## src/rtl/regfile_dump_reader.sv

```systemverilog
// Walks a NUM_REGS-entry register file two registers at a time and streams (address, data)
// beats over valid/ready. Optional macro DUMP_CHECKSUM_EN appends an XOR checksum beat.
module regfile_dump_reader #(
    parameter int NUM_REGS = 32,
    parameter int ADDR_W   = 5,
    parameter int DATA_W   = 32
) (
    input  logic              clk,
    input  logic              clr,
    input  logic              start,
    input  logic              abort,
    output logic              busy,
    output logic              done,
    output logic [ADDR_W-1:0] rd_addr1,
    output logic [ADDR_W-1:0] rd_addr2,
    input  logic [DATA_W-1:0] rd_data1,
    input  logic [DATA_W-1:0] rd_data2,
    output logic              out_valid,
    input  logic              out_ready,
    output logic [ADDR_W-1:0] out_addr,
    output logic [DATA_W-1:0] out_data,
`ifdef DUMP_CHECKSUM_EN
    output logic              out_last,
    output logic              out_is_cksum
`else
    output logic              out_last
`endif
);

    localparam int PTR_W = ADDR_W + 1;
    localparam logic [PTR_W-1:0] LAST_PTR = PTR_W'(NUM_REGS - 2);

    typedef enum logic [2:0] {
        IDLE   = 3'd0,
        FETCH  = 3'd1,
        SEND_A = 3'd2,
        SEND_B = 3'd3,
`ifdef DUMP_CHECKSUM_EN
        SEND_CK = 3'd5,
`endif
        DONE   = 3'd4
    } state_t;

    state_t            state_r, state_s;
    logic [PTR_W-1:0]  ptr_r, ptr_s;
    logic [DATA_W-1:0] hold_a_r, hold_a_s;
    logic [DATA_W-1:0] hold_b_r, hold_b_s;
    logic              last_pair_s;

`ifdef DUMP_CHECKSUM_EN
    logic [DATA_W-1:0] cksum_r, cksum_s;

    function automatic logic [DATA_W-1:0] cksum_fold(input logic [DATA_W-1:0] acc,
                                                     input logic [DATA_W-1:0] beat);
        return acc ^ beat;
    endfunction
`endif

    assign rd_addr1    = ptr_r[ADDR_W-1:0];
    assign rd_addr2    = ptr_r[ADDR_W-1:0] + ADDR_W'(1);
    assign last_pair_s = (ptr_r == LAST_PTR);

    // State, pointer and snapshot registers; clr dominates abort and everything else.
    always_ff @(posedge clk) begin
        if (clr) begin
            state_r  <= IDLE;
            ptr_r    <= '0;
            hold_a_r <= '0;
            hold_b_r <= '0;
`ifdef DUMP_CHECKSUM_EN
            cksum_r  <= '0;
`endif
        end else begin
            state_r  <= state_s;
            ptr_r    <= ptr_s;
            hold_a_r <= hold_a_s;
            hold_b_r <= hold_b_s;
`ifdef DUMP_CHECKSUM_EN
            cksum_r  <= cksum_s;
`endif
        end
    end

    // Next-state, datapath updates and stream outputs decoded from registered state.
    always_comb begin
        state_s   = state_r;
        ptr_s     = ptr_r;
        hold_a_s  = hold_a_r;
        hold_b_s  = hold_b_r;
        busy      = 1'b0;
        done      = 1'b0;
        out_valid = 1'b0;
        out_addr  = '0;
        out_data  = '0;
        out_last  = 1'b0;
`ifdef DUMP_CHECKSUM_EN
        cksum_s      = cksum_r;
        out_is_cksum = 1'b0;
`endif
        case (state_r)
            IDLE: begin
                if (start) begin
                    ptr_s   = '0;
                    state_s = FETCH;
`ifdef DUMP_CHECKSUM_EN
                    cksum_s = '0;
`endif
                end else begin
                    state_s = IDLE;
                end
            end
            FETCH: begin
                busy = 1'b1;
                if (abort) begin
                    state_s = IDLE;
                    ptr_s   = '0;
                end else begin
                    hold_a_s = rd_data1;
                    hold_b_s = rd_data2;
                    state_s  = SEND_A;
                end
            end
            SEND_A: begin
                busy      = 1'b1;
                out_valid = 1'b1;
                out_addr  = ptr_r[ADDR_W-1:0];
                out_data  = hold_a_r;
                if (abort) begin
                    state_s = IDLE;
                    ptr_s   = '0;
                end else if (out_ready) begin
                    state_s = SEND_B;
`ifdef DUMP_CHECKSUM_EN
                    cksum_s = cksum_fold(cksum_r, hold_a_r);
`endif
                end else begin
                    state_s = SEND_A;
                end
            end
            SEND_B: begin
                busy      = 1'b1;
                out_valid = 1'b1;
                out_addr  = rd_addr2;
                out_data  = hold_b_r;
`ifdef DUMP_CHECKSUM_EN
                out_last  = 1'b0;
`else
                out_last  = last_pair_s;
`endif
                if (abort) begin
                    state_s = IDLE;
                    ptr_s   = '0;
                end else if (out_ready) begin
`ifdef DUMP_CHECKSUM_EN
                    cksum_s = cksum_fold(cksum_r, hold_b_r);
`endif
                    if (last_pair_s) begin
`ifdef DUMP_CHECKSUM_EN
                        state_s = SEND_CK;
`else
                        state_s = DONE;
`endif
                    end else begin
                        ptr_s   = ptr_r + PTR_W'(2);
                        state_s = FETCH;
                    end
                end else begin
                    state_s = SEND_B;
                end
            end
`ifdef DUMP_CHECKSUM_EN
            SEND_CK: begin
                busy         = 1'b1;
                out_valid    = 1'b1;
                out_data     = cksum_r;
                out_last     = 1'b1;
                out_is_cksum = 1'b1;
                if (abort) begin
                    state_s = IDLE;
                    ptr_s   = '0;
                end else if (out_ready) begin
                    state_s = DONE;
                end else begin
                    state_s = SEND_CK;
                end
            end
`endif
            DONE: begin
                done    = 1'b1;
                state_s = IDLE;
            end
            default: begin
                state_s = IDLE;
                ptr_s   = '0;
            end
        endcase
    end

endmodule

```

## config.mk

```make
export PLATFORM = asap7
export DESIGN_NAME = regfile_dump_reader
export DESIGN_NICKNAME = d
export VERILOG_FILES = /design/src/rtl/regfile_dump_reader.sv
export SDC_FILE = /design/constraint.sdc
export NUM_CORES = 1
export LEC_CHECK = 0
export ABC_CLOCK_PERIOD_IN_PS = 400
export BUFFER_PORTS_ARGS = -buffer_cell BUFx4_ASAP7_75t_R
export CAP_MARGIN = 20
export CORE_MARGIN = 2
export CORE_UTILIZATION = 57
export CORNER = TC
export DETAILED_ROUTE_END_ITERATION = 10
export PLACE_DENSITY = 0.87
export RECOVER_POWER = 100
export SLEW_MARGIN = 30
export SYNTH_ARGS = -nofsm -noshare
export SYNTH_HDL_FRONTEND = slang
export SYNTH_SLANG_ARGS = --single-unit
```

## constraint.sdc

```tcl
# times in ps, capacitances in fF
create_clock -name clk -period 400 [get_ports clk]
set_clock_uncertainty 20 [all_clocks]
set_input_delay 20 -clock clk [delete_from_list [all_inputs] [get_ports clk]]
set_output_delay 20 -clock clk [all_outputs]
set_load 1 [all_outputs]
```

Word-level counts from Yosys, hierarchy flattened
Index checks and enable logic that the tools add are counted.

Register bits: 73. Output and inout port bits: 51. Logic and storage cells: 43.

$add $sub $neg: 2. Eq/ne operators: 9. Muxes and demuxes: 20. Bitwise operators: 2. Reductions and logical operators: 6.

Operators with widths (number): one-hot mux 32 bit (2 select lines) (1); 2-to-1 mux 6 bit (5); one-hot mux 6 bit (4 select lines) (1); one-hot mux 3 bit (4 select lines) (1); one-hot mux 5 bit (2 select lines) (1); 2-to-1 mux 3 bit (3); adder 6 x 2 -> 6 bit, second input constant (1); == test 3 x 2 -> 1 bit, second input constant (2); == test 6 x 5 -> 1 bit, second input constant (1); 2-to-1 mux 1 bit (6); != test 3 bit, second input constant (2); adder 5 x 1 -> 5 bit, second input constant (1); AND reduction 5 bit (1); 2-to-1 mux 2 bit (2); OR reduction 2 bit (2); == test 3 x 1 -> 1 bit, second input constant (1); == test 3 bit, second input constant (1); logical NOT 3 bit (1); OR reduction 3 bit (1); != test 2 x 1 -> 1 bit, second input constant (1); != test 2 bit, second input constant (1); NOT 1 bit (2); AND reduction 2 bit (1).

Logic depth before layout (Yosys ltp)
Word-level depth: 5. Depth in mapped cells: 6.

Worst setup path after synthesis
Ideal clock, no wire load.

Kind: register to register. Start: reg state_r[1]. End: reg hold_b_r[10]. Library setup time: 20.1 ps. Arrival time: 226.5 ps. Slack: 133.4 ps. Cell stages (with the launch flop): 7. Buffers on the path: 2. Period minus slack after synthesis: 266.6 ps. Cells stage by stage: DFFHQNx1 > INVx2 > OR4x1 > BUFx3 > BUFx2 > NAND2x1 > OA211x2.

Longest elaborated chain between the ends: 2.

Ends and longest elaborated chain: start, declared (RTL line 44) `state_t state_r, state_s;`; start signal, assigned (RTL line 74) `state_r <= state_s;`; == test 3 x 1 -> 1 bit (RTL line 100) `case (state_r)`; AND reduction 2 bit (no source line); end signal, assigned (RTL line 77) `hold_b_r <= hold_b_s;`; end, declared (RTL line 47) `logic [DATA_W-1:0] hold_b_r, hold_b_s;`.

No other way between the ends. A chain may end at the register's enable or synchronous reset.

Worst setup path after layout
Start: reg state_r[2]. End: reg hold_b_r[0].

Same word-level chain as after synthesis.

==> results_dict.tcl <==
set metrics [dict create \
    hold_class "primary input to register" \
    grt_use_total 0.08835 \
    clkTransAtPathRegs_ps 38 \
    area_growth_syn_to_layout_pct 51.60 \
    finalPower_mw 0.5052 \
    critPathRequiredTime_ps 436 \
    worst-setup-path-type "register to register" \
    yosys_warnings 1 \
    period_minus_slack_ps 384.7 \
    reg2reg_from "state_r[2]" \
    maxCapViolations 0 \
    run_status "finished clean" \
    grt-busiest-layer "M2" \
    m4_usage 0.03904 \
    powerDensity_nw_per_um2 6604 \
    die_height_um 13.41 \
    syn_avg_cell_area_um2 0.1268 \
    drc_errors 0 \
    final_cell_mix "BUFx2, BUFx4, NAND2x1" \
    wl_m2_um 485 \
    cts_tree "done" \
    syn_nets 467 \
    cp-end-kind "register" \
    synth_cells 398 \
    drt_iter0_drc 168 \
    grtUsagem2 0.1832 \
    tns_ps 0 \
    synth-main-ff-cell "DFFHQNx1" \
    grt_pass1_wl_mm 2.093 \
    antennaDiodeCount 0 \
    leakage_nw 77.60 \
    clock_sinks 72 \
    finalSetupViolations 0 \
    synth-seq-area-share 0.4161 \
    grt_max_degree 129 \
    hp-start "rd_data2[8]" \
    setup_slack_ps 15.35 \
    dp_slack_ps 83.58 \
    period_share 0.9616 \
    layout_commonest_cell "BUFx2" \
    via_count 4761 \
    first_pass_iters 4 \
    cts_buffers 9 \
    final_layout_size_suffix_gt1_frac 0.6320 \
    portBuffers 117 \
    ctsResizeCount 0 \
    critPathMaxFanout 82 \
    wl_m4_um 154 \
    cts_htree_levels 3 \
    clock-root-buffer "BUFx2" \
    final_max_slew_viol_count 0 \
    dpl.hpwl_um 826.5 \
    clk_latency_ps 65 \
    clk_path_buf_depth 2 \
    nets 727 \
    routed_wl_mm 1.469 \
    grt_overflow_total 0 \
    wl_m3_um 751 \
    startpoint "state_r[2]" \
    dp.cells 546 \
    ios 120 \
    timing.fmax_ghz 2.600 \
    worst_slew_pin_slew_ps 161.7 \
    crit_path_start_kind "register" \
    timing.slew.headroom 0.4947 \
    critPathArrivalTime_ps 421 \
    postRouteAntennaNets 0 \
    grt_setup_unrepaired "no" \
    via_per_inst 6.513 \
    wl_per_cell_um 2.010 \
    ir_drop_mv 3.296 \
    fill_cells 284 \
    hold_viol_final 0 \
    post_synth_num_cell_types 27 \
    place.gp.congestion 0.5539 \
    timing.hold.ws_ps 3.748 \
    grt_pass1_vias 4295 \
    initial_utilization 0.5884 \
    ys_ff_latch 72 \
    async_reset_ff_frac 0 \
    fp-row-count 34 \
    gr-usage-m3 0.1723 \
    fp.dieW_um 13.41 \
    fin_cells 731 \
    netlist_area_um2 50.46 \
    die-area_um2 179.8 \
    coreArea_um2 85.76 \
]
==> critical path, stage by stage, from the launching register on <==
cell      delay, ps
DFFHQNx1        100
INVx1            19
OR4x1            40
BUFx10           34
BUFx24           52
NAND2x1          22
OA211x2          30
BUFx2            19
==> sequential cells by signal, indices dropped and copies added, names as in the netlist <==
signal,flops
hold_a_r,32
state_r,3
ptr_r,5
hold_b_r,32
==> area by class of cell <==
class / count / area, um^2 / share of cell area
Clock inverter: 2 / 0.1458 / 0.001906
Clock buffer: 14 / 1.925 / 0.02516
Multi-Input combinational cell: 237 / 24.16 / 0.3158
Timing Repair Buffer: 290 / 25.15 / 0.3288
Tie cell: 2 / 0.08748 / 0.001144
Inverter: 46 / 2.056 / 0.02687
Tap cell: 68 / 1.983 / 0.02592
Sequential cell: 72 / 21.00 / 0.2744
==> path summary, 6_finish.rpt <==
check | end | slack (ps) | cells after the start
worst max-delay path | hold_b_r[0] | 15 | 7
worst min-delay path | hold_b_r[8] | 4 | 4
worst max register to register | hold_b_r[0] | 15 | 7
worst min register to register | ptr_r[5] | 61 | 2
==> stage by stage <==
| stage | cell area (um^2) | util |
|---|---|---|
| after floorplan | 50.46 | - |
| after global placement | 61.75 | 0.7200 |
| after detailed placement | 61.75 | 0.7200 |
| after CTS | 72.13 | 0.8410 |
| after global routing | 76.50 | 0.8920 |
| final | 76.50 | 0.8920 |
==> synth_stat cells, types with 2 or more instances <==
cell / number / area, um^2
AND2x2: 7 / 0.6124
NOR2x1: 2 / 0.1750
BUFx3: 7 / 0.6124
OR3x1: 2 / 0.1750
AO21x1: 3 / 0.2624
BUFx2: 33 / 2.406
OA21x2: 3 / 0.3062
AND4x1: 3 / 0.3062
OA211x2: 97 / 11.31
AO33x2: 2 / 0.2916
INVx1: 44 / 1.925
DFFHQNx1: 72 / 21.00
AND3x1: 11 / 0.9623
AO221x1: 2 / 0.2916
NAND2x1: 98 / 8.573
==> repair_timing <==
action,4_1_cts,5_1_grt
endpoints found under the hold margin,68,42
setup buffers,0,0
setup endpoints to repair,0,0
hold buffers,114,54
==> power by group <==
part / switching [mW] / leakage [nW] / internal [mW] / total, mW
sequential: 0.00880 / 16.0 / 0.226 / 0.235
combinational: 0.0393 / 58.9 / 0.0626 / 0.102
clock: 0.0772 / 2.71 / 0.0913 / 0.169
==> cells by family after synthesis <==
kind of cell,after synthesis,synth area share
DFF,72,0.4161
AOI/OAI and AO/OA,110,0.2557
other,2,0.001734
and+or+nand+nor,127,0.2231
buffers and inverters,87,0.1034
==> layer usage <==
metal	share of wire	up-vias
M2	0.33	2481
M1	-	1870
M3	0.51	332
M5	0.052	0
M6	0	0
M7	0	-
M4	0.10	78
Power figures use the tool's default switching activity.
